**src/rtl/rename_map_nway.sv**
```systemverilog
`default_nettype none
// ============================================================================
// Module   : rename_map_nway
// Brief    : N-wide register renamer. Holds a speculative RAT, a committed
//            RAT and a circular free list, with intra-group dependency bypass
//            and single-cycle flush recovery.
// Revision : 1.0 - initial release
// ============================================================================
module rename_map_nway #(
    parameter  int NUM_ARCH = 32,
    parameter  int NUM_PHYS = 64,
    parameter  int WIDTH    = 2,
    localparam int AW       = $clog2(NUM_ARCH),
    localparam int PW       = $clog2(NUM_PHYS),
    localparam int FL_DEPTH = NUM_PHYS - NUM_ARCH,
    localparam int CW       = $clog2(FL_DEPTH + 1)
) (
    input  logic                clk,
    input  logic                rst,
    // rename group from decode
    input  logic [WIDTH-1:0]    rn_valid,
    input  logic [WIDTH*AW-1:0] rn_rs1,
    input  logic [WIDTH*AW-1:0] rn_rs2,
    input  logic [WIDTH*AW-1:0] rn_rd,
    input  logic [WIDTH-1:0]    rn_rd_we,
    output logic                rn_ready,
    output logic [WIDTH*PW-1:0] rn_rs1_p,
    output logic [WIDTH*PW-1:0] rn_rs2_p,
    output logic [WIDTH*PW-1:0] rn_new_p,
    output logic [WIDTH*PW-1:0] rn_old_p,
    output logic [WIDTH-1:0]    rn_alloc,
    // in-order commit lanes
    input  logic [WIDTH-1:0]    cm_valid,
    input  logic [WIDTH*AW-1:0] cm_arch,
    input  logic [WIDTH*PW-1:0] cm_new_p,
    input  logic [WIDTH*PW-1:0] cm_old_p,
    // recovery and status
    input  logic                flush,
    output logic [CW-1:0]       free_count,
    output logic                err
);

    localparam int FPW = (FL_DEPTH > 1) ? $clog2(FL_DEPTH) : 1;
    localparam int LCW = $clog2(WIDTH + 1);

    logic [PW-1:0]  spec_rat  [NUM_ARCH];
    logic [PW-1:0]  arch_rat  [NUM_ARCH];
    logic [PW-1:0]  arch_next [NUM_ARCH];
    logic [PW-1:0]  fl        [FL_DEPTH];
    logic [FPW-1:0] head;
    logic [FPW-1:0] tail;
    logic [FPW-1:0] commit_head;

    logic [WIDTH-1:0] lane_alloc;
    logic [PW-1:0]    lane_new [WIDTH];
    logic [LCW-1:0]   alloc_count;
    logic [WIDTH-1:0] push_en;
    logic [FPW-1:0]   push_idx [WIDTH];
    logic [LCW-1:0]   push_count;
    logic             bad_any;
    logic             fire;

    // Circular pointer advance; the list depth need not be a power of two.
    // A single wrap suffices because at most WIDTH <= FL_DEPTH steps are taken.
    function automatic logic [FPW-1:0] ptr_add(input logic [FPW-1:0] p, input int n);
        int s;
        s = int'(p) + n;
        if (s >= FL_DEPTH) s = s - FL_DEPTH;
        return s[FPW-1:0];
    endfunction

    // Group may rename only with room for a full group, judged on the registered count.
    assign rn_ready = (int'(free_count) >= WIDTH) && !flush;
    assign fire     = rn_ready & rn_valid[0];

    // Decide which lanes allocate and hand them consecutive free-list entries.
    always_comb begin
        logic [LCW-1:0] acnt;
        acnt       = '0;
        lane_alloc = '0;
        for (int i = 0; i < WIDTH; i++) begin
            lane_alloc[i] = rn_valid[i] & rn_rd_we[i] & (rn_rd[i*AW +: AW] != '0);
            lane_new[i]   = lane_alloc[i] ? fl[ptr_add(head, int'(acnt))] : '0;
            acnt          = acnt + LCW'(lane_alloc[i]);
        end
        alloc_count = acnt;
    end

    // Source and previous-dest lookup with bypass from older lanes of the same group.
    always_comb begin
        logic [PW-1:0] s1;
        logic [PW-1:0] s2;
        logic [PW-1:0] od;
        rn_rs1_p = '0;
        rn_rs2_p = '0;
        rn_old_p = '0;
        rn_new_p = '0;
        rn_alloc = lane_alloc;
        for (int i = 0; i < WIDTH; i++) begin
            s1 = spec_rat[rn_rs1[i*AW +: AW]];
            s2 = spec_rat[rn_rs2[i*AW +: AW]];
            od = spec_rat[rn_rd[i*AW +: AW]];
            // later (younger) writers override, so the nearest older lane wins
            for (int j = 0; j < i; j++) begin
                if (lane_alloc[j] && (rn_rd[j*AW +: AW] == rn_rs1[i*AW +: AW])) s1 = lane_new[j];
                if (lane_alloc[j] && (rn_rd[j*AW +: AW] == rn_rs2[i*AW +: AW])) s2 = lane_new[j];
                if (lane_alloc[j] && (rn_rd[j*AW +: AW] == rn_rd[i*AW +: AW]))  od = lane_new[j];
            end
            if (rn_rs1[i*AW +: AW] == '0) s1 = '0;
            if (rn_rs2[i*AW +: AW] == '0) s2 = '0;
            rn_rs1_p[i*PW +: PW] = s1;
            rn_rs2_p[i*PW +: PW] = s2;
            rn_old_p[i*PW +: PW] = lane_alloc[i] ? od : '0;
            rn_new_p[i*PW +: PW] = lane_new[i];
        end
    end

    // Commit decode: next committed map, free-list push slots and illegal-commit detect.
    always_comb begin
        logic [LCW-1:0] pcnt;
        pcnt      = '0;
        bad_any   = 1'b0;
        push_en   = '0;
        arch_next = arch_rat;
        for (int k = 0; k < WIDTH; k++) begin
            push_idx[k] = ptr_add(tail, int'(pcnt));
            if (cm_valid[k] && (cm_arch[k*AW +: AW] != '0)) begin
                if (cm_new_p[k*PW +: PW] != '0) begin
                    push_en[k]                      = 1'b1;
                    arch_next[cm_arch[k*AW +: AW]]  = cm_new_p[k*PW +: PW];
                    pcnt                            = pcnt + 1'b1;
                end else begin
                    bad_any = 1'b1;
                end
            end
        end
        push_count = pcnt;
    end

    // State update: commits every cycle, then flush recovery or a fired rename.
    always_ff @(posedge clk) begin
        if (rst) begin
            for (int a = 0; a < NUM_ARCH; a++) begin
                spec_rat[a] <= PW'(a);
                arch_rat[a] <= PW'(a);
            end
            for (int f = 0; f < FL_DEPTH; f++) begin
                fl[f] <= PW'(NUM_ARCH + f);
            end
            head        <= '0;
            tail        <= '0;
            commit_head <= '0;
            free_count  <= CW'(FL_DEPTH);
            err         <= 1'b0;
        end else begin
            arch_rat <= arch_next;
            for (int k = 0; k < WIDTH; k++) begin
                if (push_en[k]) fl[push_idx[k]] <= cm_old_p[k*PW +: PW];
            end
            tail        <= ptr_add(tail, int'(push_count));
            commit_head <= ptr_add(commit_head, int'(push_count));
            err         <= err | bad_any;
            if (flush) begin
                // every uncommitted allocation is reclaimed, so the list is full again
                spec_rat   <= arch_next;
                head       <= ptr_add(commit_head, int'(push_count));
                free_count <= CW'(FL_DEPTH);
            end else if (fire) begin
                for (int i = 0; i < WIDTH; i++) begin
                    if (lane_alloc[i]) spec_rat[rn_rd[i*AW +: AW]] <= lane_new[i];
                end
                head       <= ptr_add(head, int'(alloc_count));
                free_count <= free_count + CW'(push_count) - CW'(alloc_count);
            end else begin
                free_count <= free_count + CW'(push_count);
            end
        end
    end

`ifndef SYNTHESIS
    // Occupancy must stay within [0, FL_DEPTH] when commits are legal.
    always_ff @(posedge clk) begin
        if (!rst && !flush) begin
            assert (int'(free_count) + int'(push_count) - (fire ? int'(alloc_count) : 0) <= FL_DEPTH)
                else $error("free list overflow");
            assert (int'(free_count) + int'(push_count) - (fire ? int'(alloc_count) : 0) >= 0)
                else $error("free list underflow");
        end
    end
`endif

endmodule
`default_nettype wire

```
**config.mk**
```make
export PLATFORM = ihp-sg13g2
export DESIGN_NAME = rename_map_nway
export DESIGN_NICKNAME = d
export VERILOG_FILES = /design/src/rtl/rename_map_nway.sv
export SDC_FILE = /design/constraint.sdc
export NUM_CORES = 2
export LEC_CHECK = 0
export BUFFER_PORTS_ARGS = -buffer_cell sg13g2_buf_4
export CAP_MARGIN = 10
export CORE_MARGIN = 20
export CORE_UTILIZATION = 45
export DETAILED_ROUTE_END_ITERATION = 16
export PLACE_DENSITY = 0.59
export SETUP_SLACK_MARGIN = 0.5
export SKIP_CTS_REPAIR_TIMING = 1
export SYNTH_ARGS = -nofsm -noshare
export SYNTH_HDL_FRONTEND = slang
export SYNTH_SLANG_ARGS = --single-unit
```
**constraint.sdc**
```tcl
create_clock -name clk -period 2.92 [get_ports clk]
set_input_delay 0.584 -clock clk [delete_from_list [all_inputs] [get_ports clk]]
set_output_delay 0.584 -clock clk [all_outputs]
set_load 0.02 [all_outputs]
```
**ihp-sg13g2_excerpts/config.mk**
```make
# From ihp-sg13g2/config.mk (excerpt)
# A value set with ?= is a default, which the design's own settings replace.
export DONT_USE_CELLS += \
sg13g2_lgcp_1 \
sg13g2_sighold \
sg13g2_slgcp_1 \
sg13g2_dfrbp_2
export IO_PLACER_V ?= Metal2
export IO_PLACER_H ?= Metal3
export CORE_MARGIN ?= 17.5
export PLACE_DENSITY ?= 0.65
export MIN_ROUTING_LAYER    ?= Metal2
export MAX_ROUTING_LAYER    ?= Metal5
```
**ihp-sg13g2_excerpts/tech.lef**
```lef
# From ihp-sg13g2/lef/sg13g2_tech.lef (excerpt)
LAYER Metal2
  TYPE ROUTING ;
  DIRECTION VERTICAL ;
  PITCH 0.48 ;
  WIDTH 0.20 ;
END Metal2
LAYER Metal3
  TYPE ROUTING ;
  DIRECTION HORIZONTAL ;
  PITCH 0.42 ;
  WIDTH 0.20 ;
END Metal3
LAYER Metal4
  TYPE ROUTING ;
  DIRECTION VERTICAL ;
  PITCH 0.48 ;
  WIDTH 0.20 ;
END Metal4
LAYER Metal5
  TYPE ROUTING ;
  DIRECTION HORIZONTAL ;
  PITCH 0.42 ;
  WIDTH 0.20 ;
END Metal5
# From ihp-sg13g2/lef/sg13g2_stdcell.lef (excerpt)
SITE CoreSite
  CLASS CORE ;
  SIZE 0.48 BY 3.78 ;
END CoreSite
```
**ihp-sg13g2_excerpts/setRC.tcl**
```tcl
# From ihp-sg13g2/setRC.tcl (excerpt)
# Resistance in kohm and capacitance in pF, per um of wire. Final timing uses extracted values instead.
set_layer_rc -layer Metal2 -resistance 2.53519E-03 -capacitance 1.69121E-04
set_layer_rc -layer Metal3 -resistance 1.54329E-03 -capacitance 1.82832E-04
set_layer_rc -layer Metal4 -resistance 6.31424E-04 -capacitance 1.66454E-04
set_layer_rc -layer Metal5 -resistance 6.84051E-04 -capacitance 8.57431E-05
set_wire_rc -signal -resistance 2.07259E-03 -capacitance 1.73072E-04
set_wire_rc -clock -resistance 2.48603E-03 -capacitance 1.44812E-04
```
**ihp-sg13g2_excerpts/cells.lib**
```liberty
/* Parts of the Liberty data used for synthesis and timing (excerpt, values as in the source).
   Cells: for some kinds of gate, the type with the most instances after synthesis. Some cells of
   the worst setup path after layout are included. Delay tables are given for some arcs of that
   path. The other tables are samples, cut to their first index points. Everything else is left out.
   */
/* ihp-sg13g2/lib/sg13g2_stdcell_typ_1p20V_25C.lib */
library (sg13g2_stdcell_typ_1p20V_25C) {
  delay_model : table_lookup;
  capacitive_load_unit (1,pf);
  leakage_power_unit : "1pW";
  time_unit : "1ns";
  voltage_unit : "1V";
  nom_temperature : 25;
  nom_voltage : 1.2;
  operating_conditions (sg13g2_stdcell_typ_1p20V_25C) {
    process : 1;
    temperature : 25;
    voltage : 1.2;
  }
  power_lut_template (POWER_7x7ds1) {
    variable_1 : input_transition_time;
    variable_2 : total_output_net_capacitance;
  }
  lu_table_template (TIMING_DELAY_7x7ds1) {
    variable_1 : input_net_transition;
    variable_2 : total_output_net_capacitance;
  }
  power_lut_template (passive_POWER_7x1ds1) {
    variable_1 : input_transition_time;
  }
  cell (sg13g2_buf_1) {
    area : 7.2576;
    cell_leakage_power : 110.317;
    pin (X) {
      direction : "output";
      function : "A";
    }
    pin (A) {
      direction : "input";
      capacitance : 0.00226339;
    }
  }
  cell (sg13g2_buf_4) {
    area : 14.5152;
    pin (X) {
      direction : "output";
      function : "A";
      timing () {
        related_pin : "A";
        timing_sense : positive_unate;
        timing_type : combinational;
        cell_rise (TIMING_DELAY_7x7ds1) {
          index_1 ("0.0186, 0.0966, 0.174, 0.3294, 0.6408, 1.263, 2.5074");
          index_2 ("0.001, 0.0936, 0.156, 0.2592, 0.432, 0.72, 1.2");
          values ( \
            "0.0708627, 0.146472, 0.190494, 0.262318, 0.382614, 0.582578, 0.915767", \
            "0.112562, 0.189354, 0.233147, 0.305124, 0.425221, 0.625319, 0.958699", \
            "0.142069, 0.221334, 0.264958, 0.336668, 0.456993, 0.657009, 0.989728", \
            "0.186016, 0.270647, 0.313167, 0.384914, 0.504516, 0.704125, 1.03711", \
            "0.250398, 0.343617, 0.387176, 0.458528, 0.576566, 0.774763, 1.10751", \
            "0.343592, 0.452729, 0.497676, 0.567669, 0.685707, 0.882699, 1.21466", \
            "0.476174, 0.609273, 0.659483, 0.731131, 0.84833, 1.04444, 1.3752" \
          );
        }
      }
    }
    pin (A) {
      direction : "input";
      capacitance : 0.00370215;
    }
  }
  cell (sg13g2_dfrbpq_1) {
    area : 48.9888;
    cell_leakage_power : 510.516;
    pin (Q) {
      direction : "output";
      function : "IQ";
    }
    pin (CLK) {
      direction : "input";
      capacitance : 0.00276968;
      internal_power () {
        rise_power (passive_POWER_7x1ds1) {
          index_1 ("0.0186, 0.0966, 0.174");
          values ( \
            "0.0110468, 0.0106605, 0.0106869" \
          );
        }
      }
    }
    pin (D) {
      direction : "input";
      capacitance : 0.00141962;
    }
    pin (RESET_B) {
      direction : "input";
      capacitance : 0.00508666;
    }
    ff (IQ,IQN) {
      clear : "RESET_B'";
      clocked_on : "CLK";
      next_state : "D";
    }
  }
  cell (sg13g2_mux2_1) {
    area : 18.144;
    cell_leakage_power : 246.339;
    pin (X) {
      direction : "output";
      function : "(!S*A0)+(S*A1)";
      internal_power () {
        related_pin : "S";
        rise_power (POWER_7x7ds1) {
          index_1 ("0.0186, 0.0966");
          index_2 ("0.001, 0.0234");
          values ( \
            "0.00907677, 0.00945737", \
            "0.00898543, 0.00934673" \
          );
        }
      }
    }
    pin (A0) {
      direction : "input";
      capacitance : 0.00278055;
    }
    pin (A1) {
      direction : "input";
      capacitance : 0.00288461;
    }
    pin (S) {
      direction : "input";
      capacitance : 0.00505031;
    }
  }
  cell (sg13g2_nor2_1) {
    area : 7.2576;
    cell_leakage_power : 82.9235;
    pin (Y) {
      direction : "output";
      function : "!(A+B)";
    }
    pin (A) {
      direction : "input";
      capacitance : 0.00304068;
    }
    pin (B) {
      direction : "input";
      capacitance : 0.00291906;
    }
  }
  cell (sg13g2_o21ai_1) {
    area : 9.072;
    cell_leakage_power : 126.64;
    pin (Y) {
      direction : "output";
      function : "!((A1+A2)*B1)";
    }
    pin (A1) {
      direction : "input";
      capacitance : 0.00337155;
    }
    pin (A2) {
      direction : "input";
      capacitance : 0.0033406;
    }
    pin (B1) {
      direction : "input";
      capacitance : 0.00320963;
    }
  }
  cell (sg13g2_xnor2_1) {
    area : 14.5152;
    pin (Y) {
      direction : "output";
      function : "!(A^B)";
      timing () {
        related_pin : "B";
        timing_sense : non_unate;
        timing_type : combinational;
        cell_rise (TIMING_DELAY_7x7ds1) {
          index_1 ("0.0186, 0.0966, 0.174, 0.3294, 0.6408, 1.263, 2.5074");
          index_2 ("0.001, 0.0234, 0.039, 0.0648, 0.108, 0.18, 0.3");
          values ( \
            "0.04714, 0.18021, 0.270233, 0.418857, 0.667403, 1.08137, 1.77114", \
            "0.0754391, 0.216223, 0.306536, 0.455278, 0.70431, 1.11826, 1.80917", \
            "0.0931871, 0.250497, 0.341779, 0.490536, 0.739384, 1.15429, 1.84316", \
            "0.117208, 0.310498, 0.410206, 0.56315, 0.812356, 1.22616, 1.91621", \
            "0.149833, 0.402467, 0.524303, 0.697577, 0.959387, 1.37655, 2.06584", \
            "0.191337, 0.52849, 0.685582, 0.903255, 1.20989, 1.66133, 2.36013", \
            "0.243792, 0.692733, 0.905899, 1.19166, 1.58563, 2.13011, 2.91259" \
          );
        }
      }
    }
    pin (A) {
      direction : "input";
      capacitance : 0.00562179;
    }
    pin (B) {
      direction : "input";
      capacitance : 0.00508831;
    }
  }
}
```
# The excerpt's cells in the synthesized netlist
[synth_cell_usage] lib_cell="buf_1" n=630 total_area_um2=4572.3
[synth_cell_usage] lib_cell="dfrbpq_1" n=591 total_area_um2=28952.4
[synth_cell_usage] lib_cell="mux2_1" n=428 total_area_um2=7765.6
[synth_cell_usage] lib_cell="nor2_1" n=405 total_area_um2=2939.3
[synth_cell_usage] lib_cell="o21ai_1" n=379 total_area_um2=3438.3
[synth_cell_usage] lib_cell="buf_4" n=94 total_area_um2=1364.4
[synth_cell_usage] lib_cell="xnor2_1" n=24 total_area_um2=348.4
[synth_cell_usage] lib_cell="other types (33)" n=2730 total_area_um2=38362.2
[synth_cell_usage] lib_cell="total" n=5281 total_area_um2=87742.9

# Cell delays on the worst setup path of the routed design
# With extracted wires. A load is pins plus wire; the timer also models wire resistance, so a delay can differ from the table's value at that load.
[layout_path_start] path_kind="input port to output port" input_arrival_ns=0.5840
[layout_arcs] lib_cell="buf_4" pins="A to X" edge_in_out="rise to rise" wire_delay_in_ns=0.0001 input_slew_ns=0.0001 fanout=2 load_pF=0.0144 arc_delay_ns=0.0718
[layout_arcs] lib_cell="nand4_1" pins="D to Y" edge_in_out="rise to fall" wire_delay_in_ns=0.0002 input_slew_ns=0.0304 fanout=2 load_pF=0.0093 arc_delay_ns=0.1528
[layout_arcs] lib_cell="a21oi_2" pins="B1 to Y" edge_in_out="fall to rise" wire_delay_in_ns=0.0001 input_slew_ns=0.1339 fanout=2 load_pF=0.0231 arc_delay_ns=0.1480
[layout_arcs] lib_cell="xnor2_1" pins="B to Y" edge_in_out="rise to rise" wire_delay_in_ns=0.0007 input_slew_ns=0.1300 fanout=2 load_pF=0.0175 arc_delay_ns=0.1922
[layout_arcs] lib_cell="buf_8" pins="A to X" edge_in_out="rise to rise" wire_delay_in_ns=0.0003 input_slew_ns=0.1864 fanout=7 load_pF=0.0578 arc_delay_ns=0.1437
[layout_arcs] lib_cell="buf_1" pins="A to X" edge_in_out="rise to rise" wire_delay_in_ns=0.0019 input_slew_ns=0.0470 fanout=1 load_pF=0.0130 arc_delay_ns=0.0969
[layout_arcs] lib_cell="buf_8" pins="A to X" edge_in_out="rise to rise" wire_delay_in_ns=0.0002 input_slew_ns=0.0614 fanout=2 load_pF=0.0353 arc_delay_ns=0.0900
[layout_arcs] lib_cell="buf_8" pins="A to X" edge_in_out="rise to rise" wire_delay_in_ns=0.0003 input_slew_ns=0.0318 fanout=4 load_pF=0.0273 arc_delay_ns=0.0724
[layout_arcs] lib_cell="mux2_1" pins="S to X" edge_in_out="rise to fall" wire_delay_in_ns=0.0004 input_slew_ns=0.0269 fanout=1 load_pF=0.0062 arc_delay_ns=0.1575
[layout_arcs] lib_cell="mux4_1" pins="A3 to X" edge_in_out="fall to fall" wire_delay_in_ns=0.0001 input_slew_ns=0.0435 fanout=1 load_pF=0.0057 arc_delay_ns=0.1984
[layout_arcs] lib_cell="a221oi_1" pins="B2 to Y" edge_in_out="fall to rise" wire_delay_in_ns=0.0001 input_slew_ns=0.0453 fanout=1 load_pF=0.0178 arc_delay_ns=0.2671
[layout_arcs] lib_cell="buf_2" pins="A to X" edge_in_out="rise to rise" wire_delay_in_ns=0.0004 input_slew_ns=0.2782 fanout=2 load_pF=0.0132 arc_delay_ns=0.1614
[layout_arcs] lib_cell="nand2_2" pins="B to Y" edge_in_out="rise to fall" wire_delay_in_ns=0.0001 input_slew_ns=0.0472 fanout=2 load_pF=0.0346 arc_delay_ns=0.1176
[layout_arcs] lib_cell="nor2_2" pins="A to Y" edge_in_out="fall to rise" wire_delay_in_ns=0.0021 input_slew_ns=0.1456 fanout=1 load_pF=0.0465 arc_delay_ns=0.2208
[layout_arcs] lib_cell="buf_8" pins="A to X" edge_in_out="rise to rise" wire_delay_in_ns=0.0029 input_slew_ns=0.2087 fanout=1 load_pF=0.0228 arc_delay_ns=0.1352
[layout_capture] arrival_time_ns=2.8200 required_ns=2.3360 path_slack_ns=-0.4840

==> results.py <==
metrics = {
    "cells_and_area": {
        "fin_cells": 6039,
        "layout-drive-gt1-share": 0.09757,
        "nets": 6105,
        "area_growth_pct": 12.51,
        "fillerInstances": 10850,
    },
    "logic_synthesis": {
        "syn_avg_cell_area_sq_um": 16.62,
        "synthMuxAreaShare": 0.2518,
        "synth_compound_area_frac": 0.1516,
        "synthSimpleGateAreaFrac": 0.1488,
        "synth.ff_latch_count": 591,
        "synth_warnings": 1,
        "synthCells": 5281,
        "seq_area_frac_synth": 0.3300,
        "synth_xor_area_frac": 0.006783,
        "synth_comb_area_leader": "multiplexers",
        "synthesis.area_sq_um": 87750,
        "ys_types": 40,
    },
    "clock_network": {
        "clock-sinks": 591,
        "cts_htree_levels": 4,
        "cts_buffers": 91,
        "clkTransAtPathRegs_ns": 0.02,
        "cts.path.max_buffers": 3,
        "cts_tree": "built",
        "clk-insertion-delay-late_ns": 0.36,
        "cts-root-buf": "buf_16",
    },
    "setup_path": {
        "ff2ff_path_depth": 17,
        "worstPathRequired_ns": 2.34,
        "worstSetupStartpoint": "rn_rd_we[0]",
        "setup.worst_path.end_class": "primary output",
        "reg2reg_setup_slack_ns": 0.32,
        "arrival_ns": 2.82,
        "path_class": "in -> out",
        "reg2reg_from": "head[1]",
        "crit_fanout": 7,
        "cp-endpoint": "rn_new_p[8]",
        "r2r_end": "spec_rat[176]",
        "startpoint_type": "input pin",
    },
    "global_route": {
        "first_global_vias": 43860,
        "antenna_found_initial": 0,
        "grt_pass1_wl_microns": 409500,
        "grt-ovfl-total": 0,
        "grt_max_degree": 17,
        "track_usage": 0.1635,
    },
    "drt": {
        "viasPerCell": 7.673,
        "wl_per_cell_microns": 50.13,
        "first_iter_violations": 4551,
        "drcViolationCount": 0,
        "drt_wl_total_microns": 302700,
        "ant_nets": 0,
        "dr.pass1.iters": 7,
        "vias": 46340,
    },
    "floorplanning": {
        "taps": 0,
        "ios": 131,
        "die_h_microns": 481.6,
        "core_sq_um": 193400,
        "start_util": 0.4537,
        "die_w_microns": 481.6,
        "fp.dieArea_sq_um": 231900,
        "rows": 116,
    },
    "timing": {
        "setup_ws_ns": -0.4840,
        "finalCritPeriodShare": 1.166,
        "min_period_ns": 3.404,
        "maxSlewHeadroom": 0.7872,
        "final.setup_skew_ns": 0.01794,
        "setup_viol": 6,
        "setup_tns_ns": -1.642,
        "whs_ns": 0.2985,
        "worstMarginPinSlew_ns": 0.5336,
        "drv_fanout": 1,
        "rsz0062_at_grt": "yes",
        "fmax_mhz": 293.8,
        "slew_viol_final": 0,
        "hold_viol_final": 0,
    },
    "placement": {
        "dp_cells": 5878,
        "numPortBuffers": 130,
        "hpwl_microns": 245200,
        "gp_congestion": 0.6042,
    },
    "run_status": {
        "violations": "fanout limit, setup timing",
        "status": "finished, violations left",
    },
    "pwr": {
        "p_per_area_nw_per_um2": 235.9,
        "leakage_nw": 6527,
        "ir_worst_vdd_v": 0.009552,
    },
    "worst_hold_path": {
        "hold_path_class": "reg -> reg",
        "min-delay-start": "err",
    },
    "job": {
        "drv_cap": 0,
    },
}
synthesized netlist by cell type (all sizes together):
cell type,instances,share of area
nor2b,89,0.0092
a221oi,264,0.044
or2,59,0.0061
dfrbpq,591,0.33
mux4,376,0.16
nand4,33,0.0041
a21o,153,0.022
nor4,34,0.0053
or4,3,0.00050
and4,6,0.00099
o21ai,379,0.039
tiehi,1,0.000083
nor2,407,0.034
a22oi,232,0.029
or3,37,0.0054
nand2b,107,0.011
inv,193,0.012
xor2,17,0.0028
nand2,318,0.026
xnor2,24,0.0040
nand3b,11,0.0016
nand3,91,0.0094
and2,195,0.020
mux2,428,0.089
and3,14,0.0020
a21oi,171,0.018
nor3,107,0.013
buf,941,0.099
cells by family after synthesis:
logic type	Yosys count
multiplexers	804
other	1
flip-flops	591
buffers and inverters	1134
AO/OA/AOI/OAI	1199
XOR/XNOR	41
AND/OR/NAND/NOR	1511
per-layer routing:
metal,up-vias,GRT usage,routed length [microns]
Metal4,166,0.03496,36410
Metal1,20700,-,-
Metal3,3052,0.2664,135800
Metal5,-,0.002589,2007
Metal2,22420,0.3616,128500
layout make-up:
| type | count | area (sq um) | share of cell area |
|---|---|---|---|
| tie | 591 | 4289 | 0.04344 |
| inverter | 193 | 1060 | 0.01073 |
| clock buffer | 97 | 4400 | 0.04456 |
| multi-input combinational | 3555 | 49220 | 0.4986 |
| timing repair buffer | 1009 | 10780 | 0.1092 |
| sequential | 591 | 28960 | 0.2933 |
| antenna | 2 | 10.89 | 0.0001103 |
| clock inverter | 1 | 5.443 | 0.00005513 |
cell usage in the layout, fill, tap and decap left out, types with 154 or more instances in the layout:
| cell type | n |
|---|---|
| buf_4 | 155 |
| tiehi | 591 |
| nor2_1 | 388 |
| mux4_1 | 376 |
| buf_1 | 608 |
| inv_1 | 191 |
| nand2_1 | 316 |
| o21ai_1 | 379 |
| dfrbpq_1 | 586 |
| and2_1 | 193 |
| a22oi_1 | 232 |
| mux2_1 | 423 |
| a221oi_1 | 264 |
| a21oi_1 | 154 |
worst max-delay path, cell delays in order:
cell      delay (ns)
buf_4           0.07
nand4_1         0.15
a21oi_2         0.15
xnor2_1         0.19
buf_8           0.14
buf_1           0.10
buf_8           0.09
buf_8           0.07
mux2_1          0.16
mux4_1          0.20
a221oi_1        0.27
buf_2           0.16
nand2_2         0.12
nor2_2          0.22
buf_8           0.14
through the flow:
| step | area, sq um | util | worst slack, ns | total power [mW] |
|---|---|---|---|---|
| after CTS | 96570 | 0.4993 | -0.5728 | 22.70 |
| after global placement | 92170 | 0.4765 | -0.4904 | 15.26 |
| after detailed placement | 92170 | 0.4765 | -0.4800 | 15.28 |
| after floorplan | 92240 | - | 0.2033 | 13.91 |
| after global routing | 98720 | 0.5104 | -0.5921 | 23.75 |
| final | 98730 | 0.5104 | -0.4840 | 23.29 |
registers in the layout, indices dropped and copies added, names as in the netlist, named ones only:
register and flops:
err 1, spec_rat 186, commit_head 5, head 5, free_count 6, fl 192
arch_rat 186, tail 5
where the power goes:
part | switching (mW) | internal (mW)
registers | 0.312 | 10.8
clock network | 2.69 | 4.83
logic | 2.52 | 2.19
total | 5.52 | 17.8
worst min path at each step:
stage | to | cells after the start | slack, ns
global placement | err | 2 | 0.29
floorplan | fl[8][0] | 2 | 0.27
global route | fl[21][1] | 3 | 0.31
CTS | err | 2 | 0.31
finish | err | 2 | 0.30
detailed placement | err | 2 | 0.30
Note: power is estimated with default switching activity, not from simulation.
